File: src/rtl/rab_cfg_master_if.sv
// AXI-Lite write-channel bundle between rab_cfg_master and a configuration slave.
interface rab_cfg_master_if #(
    parameter int unsigned DW = 32
) ();
    logic [31:0]     m_axi_awaddr;
    logic            m_axi_awvalid;
    logic            m_axi_awready;
    logic [DW-1:0]   m_axi_wdata;
    logic [DW/8-1:0] m_axi_wstrb;
    logic            m_axi_wvalid;
    logic            m_axi_wready;
    logic [1:0]      m_axi_bresp;
    logic            m_axi_bvalid;
    logic            m_axi_bready;

    modport master (
        output m_axi_awaddr, m_axi_awvalid, m_axi_wdata, m_axi_wstrb, m_axi_wvalid, m_axi_bready,
        input  m_axi_awready, m_axi_wready, m_axi_bresp, m_axi_bvalid
    );

    modport slave (
        input  m_axi_awaddr, m_axi_awvalid, m_axi_wdata, m_axi_wstrb, m_axi_wvalid, m_axi_bready,
        output m_axi_awready, m_axi_wready, m_axi_bresp, m_axi_bvalid
    );
endinterface

File: src/rtl/rab_cfg_master.sv
// Queued configuration-write master: buffers commands in a small FIFO and
// issues each one as a single AXI-Lite write, counting responses and latching errors.
module rab_cfg_master #(
    parameter int unsigned CMD_DEPTH           = 4,
    parameter int unsigned C_AXICFG_DATA_WIDTH = 32
) (
    input  logic                             s_axi_aclk,
    input  logic                             s_axi_areset,
    input  logic                             cmd_valid,
    output logic                             cmd_ready,
    input  logic [31:0]                      cmd_addr,
    input  logic [C_AXICFG_DATA_WIDTH-1:0]   cmd_data,
    input  logic [C_AXICFG_DATA_WIDTH/8-1:0] cmd_strb,
    rab_cfg_master_if.master                 axi,
    output logic                             busy,
    output logic                             err_flag,
    input  logic                             err_clr,
    output logic [15:0]                      wr_count
);
    localparam int unsigned AW  = 32;
    localparam int unsigned DW  = C_AXICFG_DATA_WIDTH;
    localparam int unsigned SW  = DW / 8;
    localparam int unsigned PW  = (CMD_DEPTH > 1) ? $clog2(CMD_DEPTH) : 1;
    localparam int unsigned CW  = PW + 1;
    localparam int unsigned WCW = 16;

    typedef struct packed {
        logic [AW-1:0] addr;
        logic [DW-1:0] data;
        logic [SW-1:0] strb;
    } cmd_t;

    typedef enum logic [1:0] {
        IDLE,
        ISSUE,
        RESP
    } state_t;

    cmd_t           mem_q [CMD_DEPTH];
    cmd_t           cmd_in_c;
    logic [PW-1:0]  wr_ptr_q, wr_ptr_d;
    logic [PW-1:0]  rd_ptr_q, rd_ptr_d;
    logic [CW-1:0]  count_q, count_d;
    state_t         state_q, state_d;
    cmd_t           out_q, out_d;
    logic           awvalid_q, awvalid_d;
    logic           wvalid_q, wvalid_d;
    logic           bready_q, bready_d;
    logic           err_q, err_d;
    logic           busy_q, busy_d;
    logic           ready_q, ready_d;
    logic [WCW-1:0] wr_count_q, wr_count_d;
    logic           push_c, pop_c;

    assign cmd_in_c = '{addr: cmd_addr, data: cmd_data, strb: cmd_strb};

    // Command storage; contents are don't-care until written, so no reset.
    always_ff @(posedge s_axi_aclk) begin
        if (push_c) begin
            mem_q[wr_ptr_q] <= cmd_in_c;
        end
    end

    always_ff @(posedge s_axi_aclk or posedge s_axi_areset) begin
        if (s_axi_areset) begin
            state_q    <= IDLE;
            wr_ptr_q   <= '0;
            rd_ptr_q   <= '0;
            count_q    <= '0;
            out_q      <= '0;
            awvalid_q  <= 1'b0;
            wvalid_q   <= 1'b0;
            bready_q   <= 1'b0;
            err_q      <= 1'b0;
            busy_q     <= 1'b0;
            ready_q    <= 1'b1;
            wr_count_q <= '0;
        end else begin
            state_q    <= state_d;
            wr_ptr_q   <= wr_ptr_d;
            rd_ptr_q   <= rd_ptr_d;
            count_q    <= count_d;
            out_q      <= out_d;
            awvalid_q  <= awvalid_d;
            wvalid_q   <= wvalid_d;
            bready_q   <= bready_d;
            err_q      <= err_d;
            busy_q     <= busy_d;
            ready_q    <= ready_d;
            wr_count_q <= wr_count_d;
        end
    end

    // Transaction sequencing plus FIFO bookkeeping; a response error wins over err_clr.
    always_comb begin
        state_d    = state_q;
        out_d      = out_q;
        awvalid_d  = awvalid_q;
        wvalid_d   = wvalid_q;
        bready_d   = bready_q;
        err_d      = err_q;
        wr_count_d = wr_count_q;
        push_c     = cmd_valid && ready_q;
        pop_c      = 1'b0;

        if (err_clr) begin
            err_d = 1'b0;
        end

        case (state_q)
            IDLE: begin
                if (count_q != '0) begin
                    pop_c     = 1'b1;
                    out_d     = mem_q[rd_ptr_q];
                    awvalid_d = 1'b1;
                    wvalid_d  = 1'b1;
                    state_d   = ISSUE;
                end
            end
            ISSUE: begin
                if (awvalid_q && axi.m_axi_awready) begin
                    awvalid_d = 1'b0;
                end
                if (wvalid_q && axi.m_axi_wready) begin
                    wvalid_d = 1'b0;
                end
                if (!awvalid_d && !wvalid_d) begin
                    bready_d = 1'b1;
                    state_d  = RESP;
                end
            end
            RESP: begin
                if (axi.m_axi_bvalid && bready_q) begin
                    bready_d   = 1'b0;
                    wr_count_d = wr_count_q + WCW'(1);
                    if (axi.m_axi_bresp != 2'b00) begin
                        err_d = 1'b1;
                    end
                    state_d = IDLE;
                end
            end
            default: begin
                state_d = IDLE;
            end
        endcase

        wr_ptr_d = push_c ? wr_ptr_q + PW'(1) : wr_ptr_q;
        rd_ptr_d = pop_c  ? rd_ptr_q + PW'(1) : rd_ptr_q;
        count_d  = count_q + CW'(push_c) - CW'(pop_c);
        ready_d  = (count_d != CW'(CMD_DEPTH));
        busy_d   = (count_d != '0) || (state_d != IDLE);
    end

    assign cmd_ready         = ready_q;
    assign busy              = busy_q;
    assign err_flag          = err_q;
    assign wr_count          = wr_count_q;
    assign axi.m_axi_awaddr  = out_q.addr;
    assign axi.m_axi_wdata   = out_q.data;
    assign axi.m_axi_wstrb   = out_q.strb;
    assign axi.m_axi_awvalid = awvalid_q;
    assign axi.m_axi_wvalid  = wvalid_q;
    assign axi.m_axi_bready  = bready_q;
endmodule

File: src/flat_wrapper.sv
// flat-port wrapper written by rule: the top's interface ports become plain ports
module rab_cfg_master_flat 
#(
    parameter int unsigned CMD_DEPTH           = 4,
    parameter int unsigned C_AXICFG_DATA_WIDTH = 32
)
  (s_axi_aclk, s_axi_areset, cmd_valid, cmd_ready, cmd_addr, cmd_data, cmd_strb, busy, err_flag, err_clr, wr_count, axi_m_axi_awaddr, axi_m_axi_awvalid, axi_m_axi_wdata, axi_m_axi_wstrb, axi_m_axi_wvalid, axi_m_axi_bready, axi_m_axi_awready, axi_m_axi_wready, axi_m_axi_bresp, axi_m_axi_bvalid);
  rab_cfg_master_if #(.DW(32)) axi_i ();
  input  logic s_axi_aclk;
  input  logic s_axi_areset;
  input  logic cmd_valid;
  output logic cmd_ready;
  input  logic [31:0] cmd_addr;
  input  logic [C_AXICFG_DATA_WIDTH-1:0] cmd_data;
  input  logic [C_AXICFG_DATA_WIDTH/8-1:0] cmd_strb;
  output logic busy;
  output logic err_flag;
  input  logic err_clr;
  output logic [15:0] wr_count;
  output wire logic [$bits(axi_i.m_axi_awaddr)-1:0] axi_m_axi_awaddr;
  output wire logic [$bits(axi_i.m_axi_awvalid)-1:0] axi_m_axi_awvalid;
  output wire logic [$bits(axi_i.m_axi_wdata)-1:0] axi_m_axi_wdata;
  output wire logic [$bits(axi_i.m_axi_wstrb)-1:0] axi_m_axi_wstrb;
  output wire logic [$bits(axi_i.m_axi_wvalid)-1:0] axi_m_axi_wvalid;
  output wire logic [$bits(axi_i.m_axi_bready)-1:0] axi_m_axi_bready;
  input wire logic [$bits(axi_i.m_axi_awready)-1:0] axi_m_axi_awready;
  input wire logic [$bits(axi_i.m_axi_wready)-1:0] axi_m_axi_wready;
  input wire logic [$bits(axi_i.m_axi_bresp)-1:0] axi_m_axi_bresp;
  input wire logic [$bits(axi_i.m_axi_bvalid)-1:0] axi_m_axi_bvalid;
  assign axi_m_axi_awaddr = axi_i.m_axi_awaddr;
  assign axi_m_axi_awvalid = axi_i.m_axi_awvalid;
  assign axi_m_axi_wdata = axi_i.m_axi_wdata;
  assign axi_m_axi_wstrb = axi_i.m_axi_wstrb;
  assign axi_m_axi_wvalid = axi_i.m_axi_wvalid;
  assign axi_m_axi_bready = axi_i.m_axi_bready;
  assign axi_i.m_axi_awready = axi_m_axi_awready;
  assign axi_i.m_axi_wready = axi_m_axi_wready;
  assign axi_i.m_axi_bresp = axi_m_axi_bresp;
  assign axi_i.m_axi_bvalid = axi_m_axi_bvalid;
  rab_cfg_master #(.CMD_DEPTH(CMD_DEPTH), .C_AXICFG_DATA_WIDTH(C_AXICFG_DATA_WIDTH)) u_core (.s_axi_aclk(s_axi_aclk), .s_axi_areset(s_axi_areset), .cmd_valid(cmd_valid), .cmd_ready(cmd_ready), .cmd_addr(cmd_addr), .cmd_data(cmd_data), .cmd_strb(cmd_strb), .axi(axi_i), .busy(busy), .err_flag(err_flag), .err_clr(err_clr), .wr_count(wr_count));
endmodule
File: config.mk
export PLATFORM = asap7
export DESIGN_NAME = rab_cfg_master_flat
export DESIGN_NICKNAME = d
export VERILOG_FILES = /design/src/rtl/rab_cfg_master_if.sv /design/src/rtl/rab_cfg_master.sv /design/src/flat_wrapper.sv
export SDC_FILE = /design/constraint.sdc
export NUM_CORES = 1
export LEC_CHECK = 0
export BUFFER_PORTS_ARGS = -buffer_cell BUFx2_ASAP7_75t_R
export CORE_UTILIZATION = 42
export CORNER = BC
export CTS_CLUSTER_SIZE = 14
export DETAILED_ROUTE_END_ITERATION = 12
export PLACE_DENSITY_LB_ADDON = 0.25
export SETUP_SLACK_MARGIN = 20.0
export SLEW_MARGIN = 20
export SYNTH_ARGS = -nofsm -noshare
export SYNTH_HDL_FRONTEND = slang
export SYNTH_SLANG_ARGS = --single-unit
File: constraint.sdc
# times in ps, capacitances in fF
create_clock -name s_axi_aclk -period 410 [get_ports s_axi_aclk]
set_input_delay 82 -clock s_axi_aclk [delete_from_list [all_inputs] [get_ports s_axi_aclk]]
set_output_delay 82 -clock s_axi_aclk [all_outputs]
set_load 1 [all_outputs]
==> summary.md, run 1 <==
| Metric | Value |
|---|---|
| Number of buffers added on ports | `166` |
| Fin nets | `2034` |
| Tot Pwr | `7.66 mW` |
| Achievable Freq | `3470 MHz` |
| Num Clock Sinks | `371` |
| Starting DRT DRC Count | `328` |
| Initial core utilization | `42.3%` |
| I/O pins | `167` |
| Std cell rows | `87` |
| Distinct cells, synth | `29` |
| Power Dens Cells | `29300 nW/um^2` |
| Clock tree buffer depth | `3` |
| CTS tree | `built` |
| Number of remaining DRC errors | `0` |
| Final WL | `4590 um` |
| Final Max Slew Viols | `0` |
| Routed via count | `14900` |
| Post-Place Worst Slack | `124 ps` |
| Crit-path leading delay family | `simple AND/OR/NAND/NOR gates` |
| Worst-skew pair later-pin latency | `75 ps` |
| Largest net degree at the start of global routing | `125` |
| Delay of the slowest critical-path stage | `54 ps` |
| Mapped Cells | `1754` |
| Sequential area share after synthesis | `49.9%` |
| Clock-pin slew on the worst setup and hold paths | `11 ps` |
| CP Max Fanout | `30` |
| Setup Fix Bufs, Post-CTS | `0` |
| RSZ-0062 raised after global routing | `no` |
| Crit Path Class | `reg -> reg` |
| Critical Path Slowest Stage Cell | `DFFASRHQNx1` |
| First-pass GRT wire length | `7100 um` |
| Gr usage total | `8.33%` |
| Cts repair resizes | `0` |
| Setup TNS | `0 ps` |
| Peak supply drop | `0.00896 V` |
| Post-cts hold buffer count | `0` |
| Htree depth | `1` |
| Gpl congestion | `0.531` |
| Fin. Hold Viols | `0` |
| Gr ovfl total | `0` |
| Tightest Hold Check Type | `in -> reg` |
| Critical path, cell by cell | `NAND3x1 -> AND2x2 -> AO21x1 -> AND2x2 -> FAx1 -> XNOR2x2 -> XNOR2x2 -> OR5x1` |
| Worst setup EP type | `register` |
| Slew @ Worst Pin | `220 ps` |
| TritonRoute pass-1 iters | `4` |
| Most frequent cells in the layout | `AO21x1, NOR2x1, DFFHQNx1` |
| Average cell area after synthesis | `0.133 um^2` |
| Post-route setup slack | `122 ps` |
| Die width | `25.6 um` |
| Root Driver | `BUFx8` |
| Minimum clock period | `288 ps` |
| CTS buffer count | `30` |
| Chip Height | `25.6 um` |
| Full die area | `656 um^2` |
| Clock Skews | `7.80 ps` |
| Ant diodes | `0` |
| Cell area after synthesis | `234 um^2` |
| WP data required | `478 ps` |
| Max cap viols | `0` |
| Buf+Inv Stages, Crit Path | `0` |
| Antenna-violating nets left | `0` |
| Area grow syn2layout | `11.8%` |
| Share of layout cells above drive strength 1 | `22.1%` |
| Final setup fails | `0` |
| Worst Path Arrival | `356 ps` |
| Slew HR | `31.3%` |
| Vias in the first global route | `13700` |
| FFs w/ async S/R, synth | `26.7%` |
| Synth Warn # | `1` |
| Main synth FF type | `DFFHQNx1` |
| Critical path launch point type | `register` |
| Crit share post-route | `70.2%` |
| Status | `finished clean` |
| Most common cell after layout, fill and taps aside | `AO21x1` |
| WHS | `10.6 ps` |
| Leakage | `141 nW` |
| Routed len/inst | `2.13 um` |
| Vias per Instance | `6.92` |
| Core ar. | `553 um^2` |
| Post-DP HPWL | `2810 um` |
| Flop and latch count out of synthesis | `371` |
final cells by class:
type,count,area [um^2]
Clock inverter,1,0.117
Tap cell,174,5.07
Clock buffer,55,11.3
Timing Repair Buffer,191,15.1
Inverter,236,10.4
Fill cell,2864,291
Tie cell,99,4.33
Multi-Input combinational cell,1027,98.7
Sequential cell,371,117
cells in the mapped netlist, types with 6 or more instances:
| library cell | count | share of area [%] |
|---|---|---|
| AND2x2 | 21 | 0.78 |
| AND3x1 | 59 | 2.2 |
| AO21x1 | 290 | 11 |
| AO221x1 | 53 | 3.3 |
| AOI21x1 | 15 | 0.75 |
| BUFx2 | 118 | 3.7 |
| DFFASRHQNx1 | 99 | 16 |
| DFFHQNx1 | 272 | 34 |
| INVx1 | 235 | 4.4 |
| NAND2x1 | 125 | 4.7 |
| NOR2x1 | 276 | 10 |
| OA211x2 | 32 | 1.6 |
| OA21x2 | 109 | 4.8 |
| OR3x1 | 6 | 0.22 |
| XNOR2x2 | 17 | 1.2 |
logic make-up after synthesis:
| kind of cell | after synthesis | synth area share (%) |
|---|---|---|
| other | 1 | 0.0187 |
| AND/OR/NAND/NOR | 502 | 18.9 |
| AO/OA/AOI/OAI | 504 | 21.5 |
| adder cells (fa/ha/maj) | 1 | 0.0872 |
| flip-flops | 371 | 49.9 |
| buffers and inverters | 355 | 8.14 |
| XOR/XNOR | 20 | 1.39 |
worst paths after layout:
path                                        startpoint                                      to  slack, ps  depth (start not counted)
hold / removal                                 err_clr               u_core.err_flag$_DFF_PP0_         11                          2
setup reg to reg           u_core.count_q[1]$_DFF_PP0_                   u_core.busy$_DFF_PP0_        122                          8
setup / recovery           u_core.count_q[1]$_DFF_PP0_                   u_core.busy$_DFF_PP0_        122                          8
max in group asynchronous                 s_axi_areset     u_core.axi.m_axi_bready$_DFFE_PP0P_        294                          3
min in group asynchronous                 s_axi_areset  u_core.axi.m_axi_awaddr[0]$_DFFE_PP0P_         24                          2
hold reg to reg              u_core.err_flag$_DFF_PP0_               u_core.err_flag$_DFF_PP0_         39                          1
flip-flops by register name (all words and copies together) (netlist names), 2 cells and up:
register	count
u_core.wr_ptr_q	2
u_core.wr_count	16
u_core.axi.m_axi_wdata	32
u_core.count_q	3
u_core.axi.m_axi_awaddr	32
u_core.rd_ptr_q	2
u_core.state_q	2
u_core.mem_q	272
u_core.axi.m_axi_wstrb	4
per-layer routing:
| metal | GRT usage (%) | wire length, um |
|---|---|---|
| M6 | 0 | 0 |
| M4 | 2.25 | 365 |
| M3 | 16.2 | 2120 |
| M5 | 1.95 | 156 |
| M2 | 20.4 | 1950 |
| M7 | 0 | 0 |
through the flow:
stage | cell area (um^2) | util, % | std cells
2_1_floorplan | 238 | - | 1852
3_3_place_gp | 250 | 45.2 | 2097
3_5_place_dp | 250 | 45.2 | 2097
4_1_cts | 261 | 47.3 | 2153
5_1_grt | 262 | 47.3 | 2154
6_report | 262 | 47.3 | 2154
power by group:
part           total (mW)  switching (mW)  internal (mW)
combinational        3.31            1.55           1.76
clock                1.26           0.517          0.738
sequential           3.09           0.493           2.60
No activity file was read; power rests on OpenSTA's default activity.
==> run 2: changes to the inputs <==
==> constraint.sdc (replaced) <==
# times in ps, capacitances in fF
create_clock -name s_axi_aclk -period 289 [get_ports s_axi_aclk]
set_input_delay 57.8 -clock s_axi_aclk [delete_from_list [all_inputs] [get_ports s_axi_aclk]]
set_output_delay 57.8 -clock s_axi_aclk [all_outputs]
set_load 1 [all_outputs]
==> run 2 against run 1 <==
Compared with the run above: wire length rose by 2.4%; critical path type unchanged; die area unchanged; sequential share of layout area is 1.2 points lower; combinational power rose by 45%; flip-flop and latch count is the same; hold slack worse by 7.2 ps; utilization is 1.4 points higher; highest routed layer unchanged; global-route usage up 0.19 points; largest cell class unchanged; critical path depth stayed put; largest power group unchanged; clock power increased by 40%.
==> summary.md, run 2 (synthesized netlist as in run 1, its figures left out) <==
| Metric | Value |
|---|---|
| Htree depth | `1 (unchanged)` |
| Placed Area | `253 um^2 (+1.2%)` |
| Slew @ Worst Pin | `120 ps (-99.9 ps)` |
| Number of remaining DRC errors | `0 (unchanged)` |
| RSZ-0062 raised after global routing | `no` |
| Share of layout cells above drive strength 1 | `25.4% (+3.4 points)` |
| Final Max Slew Viols | `0 (unchanged)` |
| I/O pins | `167 (unchanged)` |
| Final instance area | `269 um^2 (+2.9%)` |
| Minimum clock period | `250 ps (-37.6 ps)` |
| Most common cell after layout, fill and taps aside | `AO21x1` |
| Final setup fails | `0 (unchanged)` |
| Full die area | `656 um^2 (unchanged)` |
| Peak supply drop | `0.0110 V (+22%)` |
| Setup Fix Bufs, Post-CTS | `0 (unchanged)` |
| Routed len/inst | `2.09 um (-1.7%)` |
| R2R Setup Slk | `39 ps (-83 ps)` |
| CTS buffer count | `30 (unchanged)` |
| Status | `finished clean` |
| Crit Path Class | `reg -> reg` |
| Worst Path Arrival | `318 ps (-38 ps)` |
| Chip Height | `25.6 um (unchanged)` |
| Leakage | `147 nW (+4.0%)` |
| Worst-skew pair later-pin latency | `76 ps (about the same)` |
| Antenna-violating nets left | `0 (unchanged)` |
| Buf+Inv Stages, Crit Path | `0 (unchanged)` |
| Routed via count | `15400 (+3.2%)` |
| Vias per Instance | `6.86 (-0.91%)` |
| Largest register FFs | `272 (unchanged)` |
| Max cap viols | `0 (unchanged)` |
| TritonRoute pass-1 iters | `4 (unchanged)` |
| Num Clock Sinks | `371 (unchanged)` |
| Std cell rows | `87 (unchanged)` |
| Setup TNS | `0 ps (unchanged)` |
| Cts repair resizes | `0 (unchanged)` |
| Post-cts hold buffer count | `67 (+67)` |
| Die width | `25.6 um (unchanged)` |
| Post-DP HPWL | `3050 um (+8.5%)` |
| Power Dens Cells | `40600 nW/um^2 (+39%)` |
| Clock tree buffer depth | `3 (unchanged)` |
| Gpl congestion | `0.544 (+2.6%)` |
| Critical path launch point type | `register` |
| Slew HR | `62.5% (+31 points)` |
| Core ar. | `553 um^2 (unchanged)` |
| Tightest Hold Check Type | `in -> reg` |
| Clock Skews | `8.11 ps (+0.315 ps)` |
| Crit share post-route | `86.6% (+16 points)` |
| CTS tree | `built` |
| Achievable Freq | `4000 MHz (+15%)` |
| Fin. Hold Viols | `0 (unchanged)` |
| Area grow syn2layout | `15.0%` |
| Fin nets | `2128 (+4.6%)` |
| Gr ovfl total | `0 (unchanged)` |
| Largest net degree at the start of global routing | `112 (-10%)` |
| Root Driver | `BUFx8` |
| Most frequent cells in the layout | `AO21x1, NOR2x1, DFFHQNx1` |
| WP data required | `357 ps (-121 ps)` |
| Clock-pin slew on the worst setup and hold paths | `11 ps (about the same)` |
| Vias in the first global route | `14200 (+4.3%)` |
| Worst setup EP type | `register` |
| Number of buffers added on ports | `166 (unchanged)` |
| Crit-path leading delay family | `simple AND/OR/NAND/NOR gates` |
| Critical Path Slowest Stage Cell | `DFFASRHQNx1` |
| Starting DRT DRC Count | `256 (-22%)` |
| Critical path, cell by cell | `NAND3x1 -> AND2x2 -> AO21x1 -> AND2x2 -> FAx1 -> XNOR2x2 -> XNOR2x2 -> OR5x1` |
| Final WL | `4700 um (+2.4%)` |
| Gr usage total | `8.52% (+0.19 points)` |
| Initial core utilization | `42.3% (unchanged)` |
| Ant diodes | `0 (unchanged)` |
| CP Max Fanout | `5 (-83%)` |
| Reg with most FFs | `u_core.mem_q` |
| First-pass GRT wire length | `7270 um (+2.4%)` |
| Delay of the slowest critical-path stage | `55 ps (about the same)` |
==> run 2: cell count changes in the layout (fill, tap and decap cells not counted) <==
cell     before  now
BUFx16f      29   28
BUFx24        0    1
BUFx3        14   27
BUFx6f       10   20
BUFx2       190  256
==> run 2: cell type report <==
| type | instances | area [um^2] |
|---|---|---|
| Fill cell | 2806 | 284 |
| Sequential cell | 371 | 117 |
| Multi-Input combinational cell | 1027 | 98.7 |
| Timing Repair Buffer | 285 | 23.0 |
| Clock buffer | 50 | 10.9 |
| Inverter | 236 | 10.4 |
| Tap cell | 174 | 5.07 |
| Tie cell | 99 | 4.33 |
| Clock inverter | 1 | 0.117 |
==> run 2: final timing paths <==
kind | from | to | cells past startpoint
max in group asynchronous | s_axi_areset | u_core.axi.m_axi_wdata[6]$_DFFE_PP0P_ | 3
worst max-delay path | u_core.count_q[1]$_DFF_PP0_ | u_core.busy$_DFF_PP0_ | 8
worst min register to register | u_core.axi.m_axi_wdata[7]$_DFFE_PP0P_ | u_core.axi.m_axi_wdata[7]$_DFFE_PP0P_ | 1
min in group asynchronous | s_axi_areset | u_core.axi.m_axi_awaddr[10]$_DFFE_PP0P_ | 3
worst min-delay path | cmd_addr[18] | u_core.mem_q[0][54]$_DFFE_PP_ | 2
worst max register to register | u_core.count_q[1]$_DFF_PP0_ | u_core.busy$_DFF_PP0_ | 8
==> run 2: per-stage QoR <==
stage | hold WS [ps] | utilization, % | setup slack (ps) | cells | power, mW
final | 3.48 | 48.7 | 38.8 | 2243 | 10.9
after global routing | 1.52 | 48.7 | 33.5 | 2243 | 11.3
after global placement | 37.9 | 45.8 | 44.6 | 2121 | 9.16
after CTS | 0.196 | 48.6 | 41.3 | 2239 | 11.0
after floorplan | 37.0 | - | 42.6 | 1852 | 8.47
after detailed placement | 39.4 | 45.8 | 40.7 | 2121 | 9.21
==> run 2: metal layers <==
layer	GRT usage [%]	vias up	wire length [um]
M1	-	6153	-
M2	20.2	8463	1940
M3	17.9	632	2300
M4	1.47	142	309
M5	1.87	0	140
M6	0	0	0
M7	0	-	0
==> run 2: report_power, final <==
group | switching, mW | internal [mW]
clock | 0.733 | 1.03
sequential | 0.699 | 3.69
combinational | 2.24 | 2.55
==> run 3: changes to the inputs <==
==> constraint.sdc (replaced) <==
# times in ps, capacitances in fF
create_clock -name s_axi_aclk -period 289 [get_ports s_axi_aclk]
set_input_delay 14.45 -clock s_axi_aclk [delete_from_list [all_inputs] [get_ports s_axi_aclk]]
set_output_delay 14.45 -clock s_axi_aclk [all_outputs]
set_load 1 [all_outputs]
==> run 3 against run 2 <==
Compared with the run above: via count up 8.5%; combinational power is 6.5% higher; wire length increased by 4.5%; critical endpoint unchanged; maximum frequency is 2.0% lower; die area stayed put; sequential power is essentially flat; utilization increased by 4.3 points; register-to-register slack worse by 5 ps; worst setup slack got worse by 5.0 ps; clock power is essentially flat; non-clock buffer count rose by 321; power increased by 3.1%; largest power group unchanged; highest routed layer unchanged.
==> summary.md, run 3 (synthesized netlist as in run 1, its figures left out) <==
| Metric | Value |
|---|---|
| Status | `finished clean` |
| Fillers | `2866 (+2.1%)` |
| Tightest Hold Check Type | `in -> reg` |
| Worst Path Arrival | `325 ps (+6 ps)` |
| Number of buffers added on ports | `166 (unchanged)` |
| Critical Path Slowest Stage Cell | `DFFASRHQNx1` |
| Post-DP HPWL | `2950 um (-3.2%)` |
| Critical path, cell by cell | `AND2x2 -> AND2x2 -> AO21x1 -> AND2x2 -> FAx1 -> XNOR2x2 -> XNOR2x2 -> OR5x1` |
| Critical path launch point type | `register` |
| Ant diodes | `0 (unchanged)` |
| CTS buffer count | `30 (unchanged)` |
| Final setup fails | `0 (unchanged)` |
| Gr ovfl total | `0 (unchanged)` |
| M4 Track Usage GR | `1.80% (+0.33 points)` |
| Most common cell after layout, fill and taps aside | `BUFx2` |
| Final Max Slew Viols | `0 (unchanged)` |
| CTS tree | `built` |
| Final WL | `4910 um (+4.5%)` |
| Power Dens Cells | `38500 nW/um^2 (-5.2%)` |
| GR Util M2 | `20.4% (+0.25 points)` |
| Max cap viols | `0 (unchanged)` |
| Num Clock Sinks | `371 (unchanged)` |
| Routed via count | `16700 (+8.5%)` |
| Chip Height | `25.6 um (unchanged)` |
| Worst-skew pair later-pin latency | `77 ps (about the same)` |
| Achievable Freq | `3920 MHz (-2.0%)` |
| Full die area | `656 um^2 (unchanged)` |
| Minimum clock period | `255 ps (+5.00 ps)` |
| Fin nets | `2449 (+15%)` |
| Slew HR | `62.8% (+0.28 points)` |
| Htree depth | `1 (unchanged)` |
| Clock-pin slew on the worst setup and hold paths | `11 ps (about the same)` |
| Delay of the slowest critical-path stage | `58 ps (+4 ps)` |
| Worst setup EP type | `register` |
| Share of layout cells above drive strength 1 | `35.5% (+10 points)` |
| R2R Setup Slk | `34 ps (-5 ps)` |
| Switch share | `33.3% (-0.28 points)` |
| GR peak layer | `M2` |
| Area grow syn2layout | `25.2%` |
| Buf+Inv Stages, Crit Path | `0 (unchanged)` |
| Register share of total power | `39.0% (-1.1 points)` |
| Clock tree buffer depth | `3 (unchanged)` |
| Routed len/inst | `1.91 um (-8.7%)` |
| Crit-path leading delay family | `simple AND/OR/NAND/NOR gates` |
| Std cell rows | `87 (unchanged)` |
| First-pass GRT wire length | `7760 um (+6.8%)` |
| Clock Skews | `9.04 ps (+0.927 ps)` |
| Post-Place Worst Slack | `37.1 ps (-3.54 ps)` |
| Setup TNS | `0 ps (unchanged)` |
| Post-route setup slack | `33.8 ps (-5.00 ps)` |
| Worst path most repeated cell | `AND2x2` |
| Largest net degree at the start of global routing | `92 (-18%)` |
| I/O pins | `167 (unchanged)` |
| Starting DRT DRC Count | `286 (+12%)` |
| Crit Path Class | `reg -> reg` |
| R2R cell count | `8 (unchanged)` |
| Core ar. | `553 um^2 (unchanged)` |
| Setup Fix Bufs, Post-CTS | `0 (unchanged)` |
| Crit share post-route | `88.3% (+1.7 points)` |
| Die width | `25.6 um (unchanged)` |
| Vias in the first global route | `15900 (+12%)` |
| Gpl congestion | `0.539 (-0.88%)` |
| P_sw | `3.76 mW (+2.3%)` |
| Reg with most FFs | `u_core.mem_q` |
| Peak supply drop | `0.0116 V (+5.7%)` |
| WP data required | `359 ps (about the same)` |
| Largest register FFs | `272 (unchanged)` |
| Number of remaining DRC errors | `0 (unchanged)` |
| Clock power share | `15.8% (-0.3 points)` |
| Slew @ Worst Pin | `119 ps (-0.897 ps)` |
| Initial core utilization | `42.3% (unchanged)` |
| CP Max Fanout | `6 (+1)` |
| WHS | `3.12 ps (-0.362 ps)` |
| Combinational share of power | `45.2% (+1.4 points)` |
| Leakage | `161 nW (+9.7%)` |
| Vias per Instance | `6.50 (-5.2%)` |
| M3 Resource Use GR | `19.7% (+1.8 points)` |
| Tot Pwr | `11.3 mW (+3.1%)` |
| Gr usage total | `9.02% (+0.50 points)` |
| Antenna-violating nets left | `0 (unchanged)` |
| Root Driver | `BUFx8` |
| Most frequent cells in the layout | `BUFx2, AO21x1, NOR2x1` |
| Worst Hold Path Cells | `5 (+3)` |
| P_int | `7.52 mW (+3.6%)` |
| Cts repair resizes | `0 (unchanged)` |
| Worst path depth | `8 (unchanged)` |
| TritonRoute pass-1 iters | `4 (unchanged)` |
| RSZ-0062 raised after global routing | `no` |
| Fin. Hold Viols | `0 (unchanged)` |
-- run 3: cell count changes in the layout (fill, tap and decap cells not counted), sizes merged --
cell	previous run	this run
BUF	335	660
-- run 3: final timing paths --
| check | start | to |
|---|---|---|
| setup / recovery | u_core.state_q[0]$_DFF_PP0_ | u_core.busy$_DFF_PP0_ |
| hold / removal | cmd_valid | u_core.wr_ptr_q[0]$_DFFE_PP0P_ |
| setup reg to reg | u_core.state_q[0]$_DFF_PP0_ | u_core.busy$_DFF_PP0_ |
| hold reg to reg | u_core.axi.m_axi_wdata[1]$_DFFE_PP0P_ | u_core.axi.m_axi_wdata[1]$_DFFE_PP0P_ |
| max in group asynchronous | s_axi_areset | u_core.wr_ptr_q[1]$_DFFE_PP0P_ |
| min in group asynchronous | s_axi_areset | u_core.cmd_ready$_DFF_PP1_ |
-- run 3: power groups by stage --
stage | Sequential, mW | Clock, mW | Combinational (mW)
floorplan | 4.38 | 0 | 4.09
global placement | 4.45 | 0 | 4.70
detailed placement | 4.45 | 0 | 4.74
CTS | 4.40 | 1.80 | 5.10
global route | 4.46 | 1.86 | 5.37
finish | 4.40 | 1.78 | 5.10
-- run 3: layout make-up --
| type | count | area (um^2) | share of cell area, % |
|---|---|---|---|
| repair buffers | 606 | 46.5 | 15.9 |
| well taps | 174 | 5.07 | 1.73 |
| flip-flops and latches | 371 | 117 | 39.9 |
| inverters | 236 | 10.4 | 3.54 |
| tie cells | 99 | 4.33 | 1.48 |
| multi-input cells | 1027 | 98.7 | 33.7 |
| clock inverters | 1 | 0.117 | 0.0398 |
| clock buffers | 54 | 11.2 | 3.82 |
-- run 3: what timing repair did --
item | in CTS | in global routing
hold buffers | 398 | 0
setup endpoints to repair | 0 | 0
hold endpoints to repair | 312 | 0
-- run 3: tightest hold or removal path: stages --
cell and delay (ps):
BUFx2 10, BUFx2 12, BUFx2 13, AND2x2 19, XNOR2x2 20
-- run 3: stage by stage --
step | instances | area, um^2 | utilization [%]
after global placement | 2115 | 253 | 45.7
after global routing | 2568 | 293 | 53.0
after detailed placement | 2115 | 253 | 45.7
after CTS | 2568 | 293 | 53.0
final | 2568 | 293 | 53.0
after floorplan | 1852 | 238 | -
-- run 3: per-layer routing --
layer	wire [um]	vias to the layer above
M7	0	-
M4	368	142
M1	-	6799
M2	1940	9071
M5	128	0
M6	0	0
M3	2470	688
